<file path="config.mk">
export PLATFORM = ihp-sg13g2
export DESIGN_NAME = adsr_envelope
export DESIGN_NICKNAME = d
export VERILOG_FILES = /design/src/rtl/adsr_envelope.sv
export SDC_FILE = /design/constraint.sdc
export NUM_CORES = 1
export LEC_CHECK = 0
export BUFFER_PORTS_ARGS = -buffer_cell sg13g2_buf_2
export CELL_PAD_IN_SITES_DETAIL_PLACEMENT = 1
export CELL_PAD_IN_SITES_GLOBAL_PLACEMENT = 1
export CORE_MARGIN = 35
export CORE_UTILIZATION = 49
export DETAILED_ROUTE_END_ITERATION = 10
export HOLD_SLACK_MARGIN = 0.03
export PLACE_DENSITY = 0.87
export REMOVE_ABC_BUFFERS = 1
export SLEW_MARGIN = 20
export SYNTH_ARGS = -nofsm -noshare
export SYNTH_HDL_FRONTEND = slang
export SYNTH_SLANG_ARGS = --single-unit
</file>
<file path="constraint.sdc">
create_clock -name clk -period 5.4 [get_ports clk]
set_input_delay 0.81 -clock clk [delete_from_list [all_inputs] [get_ports clk]]
set_output_delay 0.81 -clock clk [all_outputs]
set_load 0.005 [all_outputs]
</file>
<file path="src/rtl/adsr_envelope.sv">
// Gate-driven ADSR envelope generator.
// The envelope steps once per audio sample (sample_tick). A FRAC_BITS-wide
// fractional extension of the accumulator lets slow ramps move by less than one
// output LSB per sample, which avoids audible stair-steps. The output level is
// the integer part of the accumulator.
module adsr_envelope #(
   parameter int VOLUME_BITS = 8,
   parameter int FRAC_BITS   = 8,
   parameter int RATE_BITS   = 16
) (
   input  logic                   clk,
   input  logic                   rst,
   input  logic                   sample_tick,
   input  logic                   gate,
   input  logic [RATE_BITS-1:0]   attack_rate,
   input  logic [RATE_BITS-1:0]   decay_rate,
   input  logic [VOLUME_BITS-1:0] sustain_level,
   input  logic [RATE_BITS-1:0]   release_rate,
   output logic [VOLUME_BITS-1:0] level,
   output logic                   level_valid,
   output logic                   active,
   output logic [2:0]             state_o
);

   localparam int W = VOLUME_BITS + FRAC_BITS;
   localparam logic [W-1:0] MAX = '1;

   typedef enum logic [2:0] {
      IDLE    = 3'd0,
      ATTACK  = 3'd1,
      DECAY   = 3'd2,
      SUSTAIN = 3'd3,
      RELEASE = 3'd4
   } state_t;

   // Each step function returns {phase_done, new_acc}. Sums and limits are
   // formed one bit wider than the accumulator so they saturate instead of wrap.
   function automatic logic [W:0] attack_step(input logic [W-1:0] acc_in,
                                              input logic [W-1:0] rate);
      logic [W:0] sum;
      sum = {1'b0, acc_in} + {1'b0, rate};
      if (rate == '0 || sum >= {1'b0, MAX})
         attack_step = {1'b1, MAX};
      else
         attack_step = {1'b0, sum[W-1:0]};
   endfunction

   // acc - rate <= tgt is evaluated as acc <= tgt + rate, which cannot underflow.
   function automatic logic [W:0] decay_step(input logic [W-1:0] acc_in,
                                             input logic [W-1:0] rate,
                                             input logic [W-1:0] tgt);
      logic [W:0] lim;
      lim = {1'b0, tgt} + {1'b0, rate};
      if (acc_in <= tgt || rate == '0 || {1'b0, acc_in} <= lim)
         decay_step = {1'b1, tgt};
      else
         decay_step = {1'b0, acc_in - rate};
   endfunction

   function automatic logic [W:0] release_step(input logic [W-1:0] acc_in,
                                               input logic [W-1:0] rate);
      if (rate == '0 || acc_in <= rate)
         release_step = {1'b1, {W{1'b0}}};
      else
         release_step = {1'b0, acc_in - rate};
   endfunction

   state_t         state;
   state_t         nxt_state;
   logic [W-1:0]   acc;
   logic [W-1:0]   nxt_acc;
   logic           gate_q;
   logic           step_en;
   logic           rise;
   logic           fall;
   logic [W:0]     stp;
   logic [W-1:0]   a_ext;
   logic [W-1:0]   d_ext;
   logic [W-1:0]   r_ext;
   logic [W-1:0]   tgt;

   assign a_ext = W'(attack_rate);
   assign d_ext = W'(decay_rate);
   assign r_ext = W'(release_rate);
   assign tgt   = {sustain_level, {FRAC_BITS{1'b0}}};
   assign rise  = gate & ~gate_q;
   assign fall  = ~gate & gate_q;

   // Next state and accumulator: gate edges win over a tick and skip the step.
   always_comb begin
      nxt_state = state;
      nxt_acc   = acc;
      step_en   = 1'b0;
      stp       = '0;
      if (rise) begin
         nxt_state = ATTACK;
      end else if (fall && (state == ATTACK || state == DECAY || state == SUSTAIN)) begin
         nxt_state = RELEASE;
      end else if (sample_tick) begin
         step_en = 1'b1;
         unique case (state)
            IDLE: begin
               nxt_acc = '0;
            end
            ATTACK: begin
               stp     = attack_step(acc, a_ext);
               nxt_acc = stp[W-1:0];
               if (stp[W]) nxt_state = DECAY;
            end
            DECAY: begin
               stp     = decay_step(acc, d_ext, tgt);
               nxt_acc = stp[W-1:0];
               if (stp[W]) nxt_state = SUSTAIN;
            end
            SUSTAIN: begin
               nxt_acc = tgt;
            end
            RELEASE: begin
               stp     = release_step(acc, r_ext);
               nxt_acc = stp[W-1:0];
               if (stp[W]) nxt_state = IDLE;
            end
            default: begin
               nxt_state = IDLE;
               nxt_acc   = '0;
            end
         endcase
      end
   end

   // Envelope state, accumulator and registered status flags.
   always_ff @(posedge clk or posedge rst) begin
      if (rst) begin
         state       <= IDLE;
         acc         <= '0;
         gate_q      <= 1'b0;
         level_valid <= 1'b0;
         active      <= 1'b0;
      end else begin
         state       <= nxt_state;
         acc         <= nxt_acc;
         gate_q      <= gate;
         level_valid <= step_en;
         active      <= (nxt_state != IDLE);
      end
   end

   assign level   = acc[W-1:FRAC_BITS];
   assign state_o = state;

endmodule
</file>
==> reports/results.tsv, run 1 <==
stage	metric	value	unit
grt	global-route wire length before repair	42.0	mm
cts	Setup Buffers After CTS	0	
worst_setup_path	R2R Setup Slk	2.31	ns
worst_setup_path	CP endpoint kind	flop	
min_path	min-delay src	gate_q	
routing	Initial DRC Count	432	
synth	register area share after synthesis	12.0	%
finish	share of layout cells above drive strength 1	9.23	%
finish	post-route cell area	9390	um2
floorplanning	Total Die Area	42100	um2
synth	Synth area leader	dfrbpq_1	
timing	final setup fails	0	
cts	TritonCTS buffer count	5	
worst_setup_path	Crit Reg-Reg Endpoint	acc[0]	
min_path	worst hold path class	reg -> reg	
synth	post-synthesis mux area share	2.23	%
synth	synth top area cells	dfrbpq_1, xnor2_1, xor2_1	
worst_setup_path	reg2reg start	acc[1]	
worst_setup_path	WP data required	5.48	ns
pwr	Pleak	0.462	uW
worst_setup_path	CP arrival	3.56	ns
finish	nets	927	
worst_setup_path	CP Max Fanout	8	
timing	RSZ-0062 raised after global routing	no	
routing	Post-route DRC	0	
routing	DRT antenna net count	0	
finish	Antenna diodes	0	
synth	Post-Synthesis Cell Area	8950	um2
synth	top_reg_cell synth	dfrbpq_1	
floorplanning	DIE WIDTH	205	um
pwr	Power Total	1710	uW
routing	Vias	6024	
routing	Vias/cell	6.95	
timing	min Tclk post-route	3.48	ns
place	RD Place Congestion	0.514	
synth	synthesized-area fraction occupied by xor and xnor cells	16.2	%
pwr	pwr dens	182	nW/um2
synth	Avg Cell Area, Syn	11.0	um2
grt	initial antenna violation count	0	
routing	Final Routed Wirelength	27.7	mm
worst_setup_path	critical path class	in -> reg	
cts	PostCTS Resize Cnt	0	
synth	Compound-Gate Fraction of Synth Area	20.6	%
place	count of input and output buffers	72	
floorplanning	Tapcell Cnt	0	
grt	vias in the first global route	5946	
pwr	Peak VDD IR	2.55	mV
cts	Worst-path clk slew	0.05	ns
cts	CTS tree	built	
floorplanning	Starting Density	50.2	%
grt	pin count of the biggest net entering global routing	9	
cts	hold buffer count at cts	0	
timing	part of the cycle the worst path needs	64.4	%
synth	main combinational cell family by area after synthesis	simple AND/OR/NAND/NOR gates	
timing	final hold vios	0	
synth	Mapped Cells	815	
routing	wire per inst	31.9	um
synth	simple-gate portion of the synthesized area	38.8	%
cts	CTS root buf	buf_4	
routing	wire length on Metal2	14.5	mm
grt	grt ovf	0	
routing	total iterations of the first detailed-routing run	4	
cts	Worst-Skew Late Latency	0.20	ns
grt	gr usage total	8.48	%
timing	fin. max-slew vios	0	
place	dpl cell area	9310	um2
timing	TNS Setup	0	ns
synth	Netlist cell types	32	
synth	FF+latch count, synth	22	
timing	Slew HR	81.1	%
floorplanning	FP Rows	35	
floorplanning	# IOs	73	
floorplanning	die height	205	um
min_path	hold path endpoint	state_o[2]	
cts	Longest Clk Path Bufs	2	
routing	Metal4 WL	1.60	mm
worst_setup_path	Worst Setup Start Kind	input port	
finish	Area Growth Syn to Fin	4.92	%
status	status	finished clean	
cts	H-tree Lvls	2	
finish	final core occ	52.6	%
timing	Max Fclk	287	MHz
routing	WL Metal3	11.6	mm
place	estimated wirelength of the detail-placed design	23.9	mm
synth	post-synth top area share	12.0	%
min_path	Min-Delay Path Depth	2	
floorplanning	Core ar.	17800	um2
timing	max-fanout violation count	0	
timing	Worst-Margin Slew	0.473	ns
worst_setup_path	Reg2Reg Depth	16	
cts	clock net sink count	22	
run	max_cap viols	0	
synth	Yosys warnings	1	
timing	final setup skew	0.00548	ns
==> placed cells by master (no fill, tap or decap), types with 38 or more instances in the layout <==
cell / Yosys / layout
nand3_1: 39 / 39
nand2_1: 63 / 63
inv_1: 36 / 38
buf_2: 9 / 72
xor2_1: 46 / 46
xnor2_1: 54 / 54
o21ai_1: 56 / 56
a21oi_1: 46 / 46
buf_1: 72 / 57
nor2_1: 74 / 74
==> synth_stat cells, types with 2 or more instances <==
master    number
a21o_1        19
a21oi_1       46
a221oi_1      27
a22oi_1       25
and2_1        31
and3_1         6
buf_1         72
buf_16         2
buf_2          9
dfrbpq_1      22
inv_1         36
mux2_1        11
nand2_1       63
nand2b_1      37
nand3_1       39
nand3b_1       7
nand4_1       26
nor2_1        74
nor2b_1       24
nor3_1        28
nor4_1        27
o21ai_1       56
or2_1         14
or3_1          5
or4_1          4
xnor2_1       54
xor2_1        46
==> worst max-delay path by stage <==
stage / from / to / slack, ns / cells after the start
floorplan: attack_rate[0] / acc[10] / 2.34 / 12
global placement: sustain_level[1] / acc[9] / 1.97 / 14
detailed placement: decay_rate[8] / acc[9] / 1.74 / 14
CTS: decay_rate[8] / acc[9] / 1.94 / 14
global route: decay_rate[8] / acc[10] / 1.69 / 14
finish: decay_rate[8] / acc[9] / 1.92 / 15
==> power breakdown <==
part           total [uW]  switching [uW]  internal, uW
clock network        77.4            41.7          35.4
registers             386            74.4           311
logic                1240             759           483
==> area by class of cell <==
type	instances	area (um2)
fill	1446	8450
inverter	36	196
clock buffer	5	72.6
multi-input combinational	673	6970
sequential	22	1080
clock inverter	2	10.9
timing repair buffer	129	1070
==> sequential cells by signal, indices dropped and copies added, names as in the netlist <==
name / cells
gate_q: 1
acc: 16
active: 1
state_o: 3
level_valid: 1
==> metrics by stage <==
| step | std cells | hold slack (ns) | setup slack [ns] |
|---|---|---|---|
| 2_1_floorplan | 731 | 0.282 | 2.34 |
| 3_3_place_gp | 860 | 0.295 | 1.97 |
| 3_5_place_dp | 860 | 0.313 | 1.74 |
| 4_1_cts | 867 | 0.330 | 1.94 |
| 5_1_grt | 867 | 0.345 | 1.69 |
| 6_report | 867 | 0.335 | 1.92 |
==> cell families after synthesis <==
group,after synthesis
simple gates,388
compound gates,174
xor+xnor,100
buf+inv,120
flops,22
mux,11
==> layer usage <==
layer	GRT usage (%)	share of wire [%]
Metal4	0.495	5.8
Metal2	22.0	52
Metal3	12.5	42
Metal5	0	0.14
==> worst max-delay path, cell delays in order <==
cell and delay (ns):
buf_2 0.09, buf_1 0.18, nand3_1 0.16, a221oi_1 0.34, o21ai_1 0.20, a221oi_1 0.29, a21oi_1 0.17, a221oi_1 0.23
or4_1 0.18, nor2_1 0.05, o21ai_1 0.16, buf_1 0.25, mux2_1 0.21, a221oi_1 0.15, nand2_1 0.07
No activity file was read; power rests on OpenSTA's default activity.
==> inputs of run 2 (changes only) <==
CORE_UTILIZATION = 46   (was 49)
PLACE_DENSITY = 0.82   (was 0.87)
clock period = 3.6 ns   (was 5.4 ns; I/O delays follow)
==> run 2 against run 1 <==
Net effect: via count increased by 0.68%; clock skew decreased by 0.0028 ns; largest cell class unchanged; critical endpoint is now acc[1]; count of clock-buffer cells in the layout unchanged; design area increased by 0.33%; largest power group unchanged; total power increased by 52%; global-route usage decreased by 0.54 points.
==> reports/results.tsv, run 2 (synthesis results as in run 1) <==
stage	metric	value	unit	change
grt	GR Util Metal3	12.2	%	-0.30 points
timing	final hold vios	0		unchanged
timing	final setup skew	0.00270	ns	-0.00277 ns
cts	H-tree Lvls	2		unchanged
cts	Longest Clk Path Bufs	2		unchanged
cts	Worst-path clk slew	0.03	ns	-0.02 ns
floorplanning	Tapcell Cnt	0		unchanged
timing	fin. max-slew vios	0		unchanged
timing	min Tclk post-route	3.19	ns	
cts	Setup Buffers After CTS	0		unchanged
cts	TritonCTS buffer count	5		unchanged
floorplanning	Starting Density	47.3	%	-2.9 points
floorplanning	FP Rows	36		+2.9%
grt	pin count of the biggest net entering global routing	9		unchanged
finish	Area Growth Syn to Fin	5.27	%	
routing	Vias/cell	7.01		+0.91%
timing	TNS Setup	0	ns	unchanged
routing	Vias	6065		+0.68%
worst_setup_path	Worst Setup Start Kind	input port		
pwr	Peak VDD IR	5.24	mV	+110%
place	dpl cell area	9300	um2	-0.16%
timing	final worst setup slack	0.412	ns	-1.51 ns
grt	grt Metal2 use	19.8	%	-2.2 points
timing	final setup fails	0		unchanged
floorplanning	Total Die Area	43900	um2	+4.3%
cts	CTS tree	built		
finish	max FFs per register	16		unchanged
pwr	Pleak	0.530	uW	+15%
grt	gr usage total	7.93	%	-0.54 points
place	count of input and output buffers	72		unchanged
routing	wire per inst	31.4	um	-1.6%
worst_setup_path	Crit path max-delay family	compound AO/OA/AOI/OAI gates		
grt	vias in the first global route	5952		+0.10%
worst_setup_path	Max stage delay on crit path	0.43	ns	+0.09 ns
pwr	pwr dens	275	nW/um2	+52%
floorplanning	die height	210	um	+2.1%
floorplanning	# IOs	73		unchanged
worst_setup_path	worst path cell trace	buf_2 -> buf_1 -> a21oi_1 -> a221oi_1 -> o21ai_1 -> a221oi_1 -> xnor2_1 -> a221oi_1 -> nor4_2 -> o21ai_1 -> nor2_2 -> a221oi_1 -> o21ai_1		
cts	PostCTS Resize Cnt	0		unchanged
routing	Post-route DRC	0		unchanged
routing	Initial DRC Count	431		-0.23%
finish	post-route cell area	9430	um2	+0.33%
timing	Slew HR	79.4	%	-1.7 points
floorplanning	DIE WIDTH	210	um	+2.1%
grt	global-route wire length before repair	41.7	mm	-0.74%
worst_setup_path	CP Max Fanout	7		-1
finish	nets	925		-0.22%
worst_setup_path	CP endpoint kind	flop		
finish	most common cell after layout, fill and taps aside	nor2_1		
place	estimated wirelength of the detail-placed design	23.1	mm	-3.2%
finish	fillers	1520		+5.1%
worst_setup_path	CP arrival	3.21	ns	-0.35 ns
grt	Metal4 Resource Use GR	0.622	%	+0.13 points
finish	commonest non-fill, non-tap cells in the layout	nor2_1, buf_2, nand2_1		
routing	total iterations of the first detailed-routing run	5		+1
finish	Biggest register	acc		
cts	CTS root buf	buf_8		
finish	Antenna diodes	0		unchanged
status	status	finished clean		
grt	grt ovf	0		unchanged
cts	clock net sink count	22		unchanged
timing	max-fanout violation count	0		unchanged
cts	hold buffer count at cts	0		unchanged
floorplanning	Core ar.	18900	um2	+6.2%
finish	share of layout cells above drive strength 1	9.25	%	+0.021 points
worst_setup_path	worst path bufs/invs	2		-1
place	pre-CTS setup slack	0.314	ns	-1.42 ns
routing	DRT antenna net count	0		unchanged
place	RD Place Congestion	0.524		+2.0%
timing	Max Fclk	314	MHz	
worst_setup_path	cell mode on critical path	a221oi_1		
routing	Final Routed Wirelength	27.2	mm	-1.9%
run	max_cap viols	0		unchanged
grt	grt peak-use layer	Metal2		
grt	initial antenna violation count	0		unchanged
timing	part of the cycle the worst path needs	88.5	%	
worst_setup_path	critical path class	in -> reg		
cts	Worst-Skew Late Latency	0.14	ns	-0.06 ns
worst_setup_path	WP data required	3.62	ns	-1.86 ns
timing	RSZ-0062 raised after global routing	no		
timing	Worst-Margin Slew	0.516	ns	+0.0429 ns
min_path	worst hold path class	reg -> reg		
worst_setup_path	CP max stage cell	o21ai_1		
-- run 2: cell types whose count changed in the layout (fill, tap and decap cells not counted) --
cell   change
buf_1      -2
buf_4      -5
buf_8      +5
-- run 2: routing by layer --
layer	part of all wire [%]	wire length, um	vias to the layer above
Metal5	0	0	-
Metal3	43	11700	226
Metal4	5.8	1580	0
Metal1	-	-	2931
Metal2	51	13900	2908
-- run 2: tightest hold or removal path: stages (launching register included) --
cell and delay [ns]:
dfrbpq_1 0.18, inv_1 0.05, a21oi_1 0.06
-- run 2: area by class of cell --
| cell class | count | area [um2] | area share, % |
|---|---|---|---|
| Multi-Input combinational cell | 673 | 6970 | 74.0 |
| Sequential cell | 22 | 1080 | 11.4 |
| Timing Repair Buffer | 127 | 1050 | 11.2 |
| Inverter | 36 | 196 | 2.08 |
| Clock buffer | 5 | 118 | 1.25 |
| Clock inverter | 2 | 10.9 | 0.115 |
-- run 2: through the flow --
step | power [uW] | hold slack [ns] | std cells | utilization (%)
6_report | 2600 | 0.330 | 865 | 49.8
5_1_grt | 2810 | 0.364 | 865 | 49.8
4_1_cts | 2580 | 0.329 | 865 | 49.8
3_5_place_dp | 2390 | 0.321 | 858 | 49.1
3_3_place_gp | 2310 | 0.297 | 858 | 49.1
2_1_floorplan | 1770 | 0.282 | 731 | -
-- run 2: final timing paths --
path | start | end | cells past startpoint | slack (ns)
worst max-delay path | sustain_level[0] | acc[1] | 13 | 0.41
worst min-delay path | gate_q | state_o[2] | 2 | 0.33
min in group asynchronous | rst | level_valid | 2 | 0.73
max in group asynchronous | rst | acc[5] | 4 | 2.40
worst min register to register | gate_q | state_o[2] | 2 | 0.33
worst max register to register | acc[1] | acc[1] | 15 | 0.67
-- run 2: report_power, final --
group          internal, uW  total [uW]  switching, uW
Combinational           722        1850           1130
Clock                   104         176           71.2
Sequential              468         567           98.2
==> inputs of run 3 (changes only) <==
REMOVE_ABC_BUFFERS = not set   (was 1)
==> run 3 against run 2 <==
Net effect: register-to-register slack lost 0.06 ns; global-route usage increased by 0.17 points; final cell count shrank 0.12%; first-iteration DRC count fell by 0.70%; critical path depth fell by 1; critical path type unchanged; critical endpoint is now acc[7]; largest cell class unchanged.
==> reports/results.tsv, run 3 (synthesis results as in run 1) <==
stage	metric	value	unit	change
status	status	finished clean		
grt	pin count of the biggest net entering global routing	9		unchanged
floorplanning	Tapcell Cnt	0		unchanged
place	count of input and output buffers	72		unchanged
routing	wire length on Metal2	14.0	mm	+0.64%
routing	Post-route DRC	0		unchanged
cts	TritonCTS buffer count	5		unchanged
min_path	worst hold path class	reg -> reg		
worst_setup_path	worst path cell trace	buf_2 -> nand3_1 -> a221oi_1 -> o21ai_1 -> a221oi_1 -> xnor2_1 -> a221oi_1 -> nor4_2 -> o21ai_1 -> nor2_2 -> a221oi_1 -> nand2_1		
timing	Max Fclk	330	MHz	+5.2%
cts	CTS tree	built		
timing	fin. max-slew vios	0		unchanged
worst_setup_path	reg2reg start	acc[0]		
floorplanning	FP Rows	36		unchanged
cts	CTS root buf	buf_8		
routing	Metal4 WL	1.68	mm	+6.1%
cts	Longest Clk Path Bufs	2		unchanged
min_path	min-delay src	gate_q		
finish	nets	924		-0.11%
timing	TNS Setup	0	ns	unchanged
finish	Antenna diodes	0		unchanged
routing	Vias	6065		unchanged
worst_setup_path	CP max stage cell	o21ai_1		
worst_setup_path	Max stage delay on crit path	0.39	ns	-0.04 ns
cts	Worst-path clk slew	0.03	ns	about the same
finish	Biggest register	acc		
routing	DRT antenna net count	0		unchanged
timing	final setup fails	0		unchanged
grt	global-route wire length before repair	42.4	mm	+1.7%
worst_setup_path	cell mode on critical path	a221oi_1		
routing	wire per inst	32.3	um	+2.9%
worst_setup_path	Critical Path Source	decay_rate[8]		
synth	Mapped Nets	875		
worst_setup_path	R2R Setup Slk	0.61	ns	-0.06 ns
timing	final setup skew	0.00422	ns	+0.00151 ns
grt	gr usage total	8.10	%	+0.17 points
finish	commonest non-fill, non-tap cells in the layout	nor2_1, buf_2, nand2_1		
worst_setup_path	CP endpoint kind	flop		
floorplanning	Starting Density	47.3	%	unchanged
worst_setup_path	Worst Setup Start Kind	input port		
floorplanning	die height	210	um	unchanged
timing	Worst-Margin Slew	0.523	ns	+0.00702 ns
routing	total iterations of the first detailed-routing run	5		unchanged
floorplanning	Core ar.	18900	um2	unchanged
floorplanning	# IOs	73		unchanged
cts	H-tree Lvls	2		unchanged
timing	max-fanout violation count	0		unchanged
timing	RSZ-0062 raised after global routing	no		
place	estimated wirelength of the detail-placed design	24.0	mm	+3.8%
run	max_cap viols	0		unchanged
place	RD Place Congestion	0.534		+1.9%
grt	initial antenna violation count	0		unchanged
timing	part of the cycle the worst path needs	84.2	%	-4.4 points
worst_setup_path	critical path class	in -> reg		
floorplanning	DIE WIDTH	210	um	unchanged
cts	hold buffer count at cts	0		unchanged
finish	share of layout cells above drive strength 1	9.38	%	+0.13 points
pwr	pwr dens	275	nW/um2	-0.32%
worst_setup_path	WP data required	3.62	ns	about the same
cts	clock net sink count	22		unchanged
routing	Initial DRC Count	428		-0.70%
finish	most common cell after layout, fill and taps aside	nor2_1		
routing	Final Routed Wirelength	27.9	mm	+2.8%
pwr	Peak VDD IR	3.22	mV	-38%
worst_setup_path	CP Max Fanout	7		unchanged
grt	vias in the first global route	5963		+0.18%
worst_setup_path	CP arrival	3.05	ns	-0.16 ns
cts	Worst-Skew Late Latency	0.14	ns	about the same
finish	final core occ	49.7	%	about the same
cts	PostCTS Resize Cnt	0		unchanged
timing	min Tclk post-route	3.03	ns	-0.158 ns
cts	Setup Buffers After CTS	0		unchanged
pwr	Pleak	0.532	uW	+0.37%
finish	Area Growth Syn to Fin	5.21	%	about the same
grt	grt ovf	0		unchanged
finish	max FFs per register	16		unchanged
routing	Vias/cell	7.02		+0.12%
timing	Slew HR	79.2	%	-0.28 points
floorplanning	Total Die Area	43900	um2	unchanged
routing	WL Metal3	12.2	mm	+4.6%
timing	final hold vios	0		unchanged
==> run 3: layer usage <==
| layer | track usage, % | vias to the layer above | share of wire (%) |
|---|---|---|---|
| Metal1 | - | 2929 | - |
| Metal5 | 0 | - | 0.12 |
| Metal2 | 20.5 | 2860 | 50 |
| Metal4 | 0.233 | 5 | 6.0 |
| Metal3 | 12.6 | 271 | 44 |
==> run 3: cell type report <==
type / instances / area [um2]
clock inverter: 2 / 10.9
clock buffer: 5 / 118
timing repair buffer: 126 / 1050
inverter: 36 / 196
multi-input combinational: 673 / 6970
sequential: 22 / 1080
fill: 1524 / 9520
==> run 3: final timing paths <==
check	end	cells after the start
min	state_o[2]	2
max in group asynchronous	acc[13]	4
min in group asynchronous	acc[3]	2
max reg2reg	acc[1]	13
min reg2reg	state_o[2]	2
max	acc[7]	12
==> run 3: critical path, delay by kind of cell <==
family | cells | cell delay [ns]
AND/OR/NAND/NOR | 4 | 0.54
XOR/XNOR | 1 | 0.17
buffers and inverters | 1 | 0.10
AO/OA/AOI/OAI | 6 | 1.69
==> run 3: power breakdown <==
group | total (uW) | switching, uW | internal (uW)
clock network | 173 | 68.1 | 104
logic | 1840 | 1120 | 722
registers | 575 | 107 | 469
total | 2590 | 1290 | 1290
==> run 3: stage by stage <==
stage          area [um2]  std cells  setup slack, ns  hold WS, ns  total power [uW]
3_5_place_dp         9290        857            0.408        0.308              2380
6_report             9420        864            0.570        0.316              2590
3_3_place_gp         9290        857            0.414        0.299              2300
5_1_grt              9420        864            0.294        0.354              2780
2_1_floorplan        8950        815             1.07        0.282              1890
4_1_cts              9420        864            0.552        0.317              2570
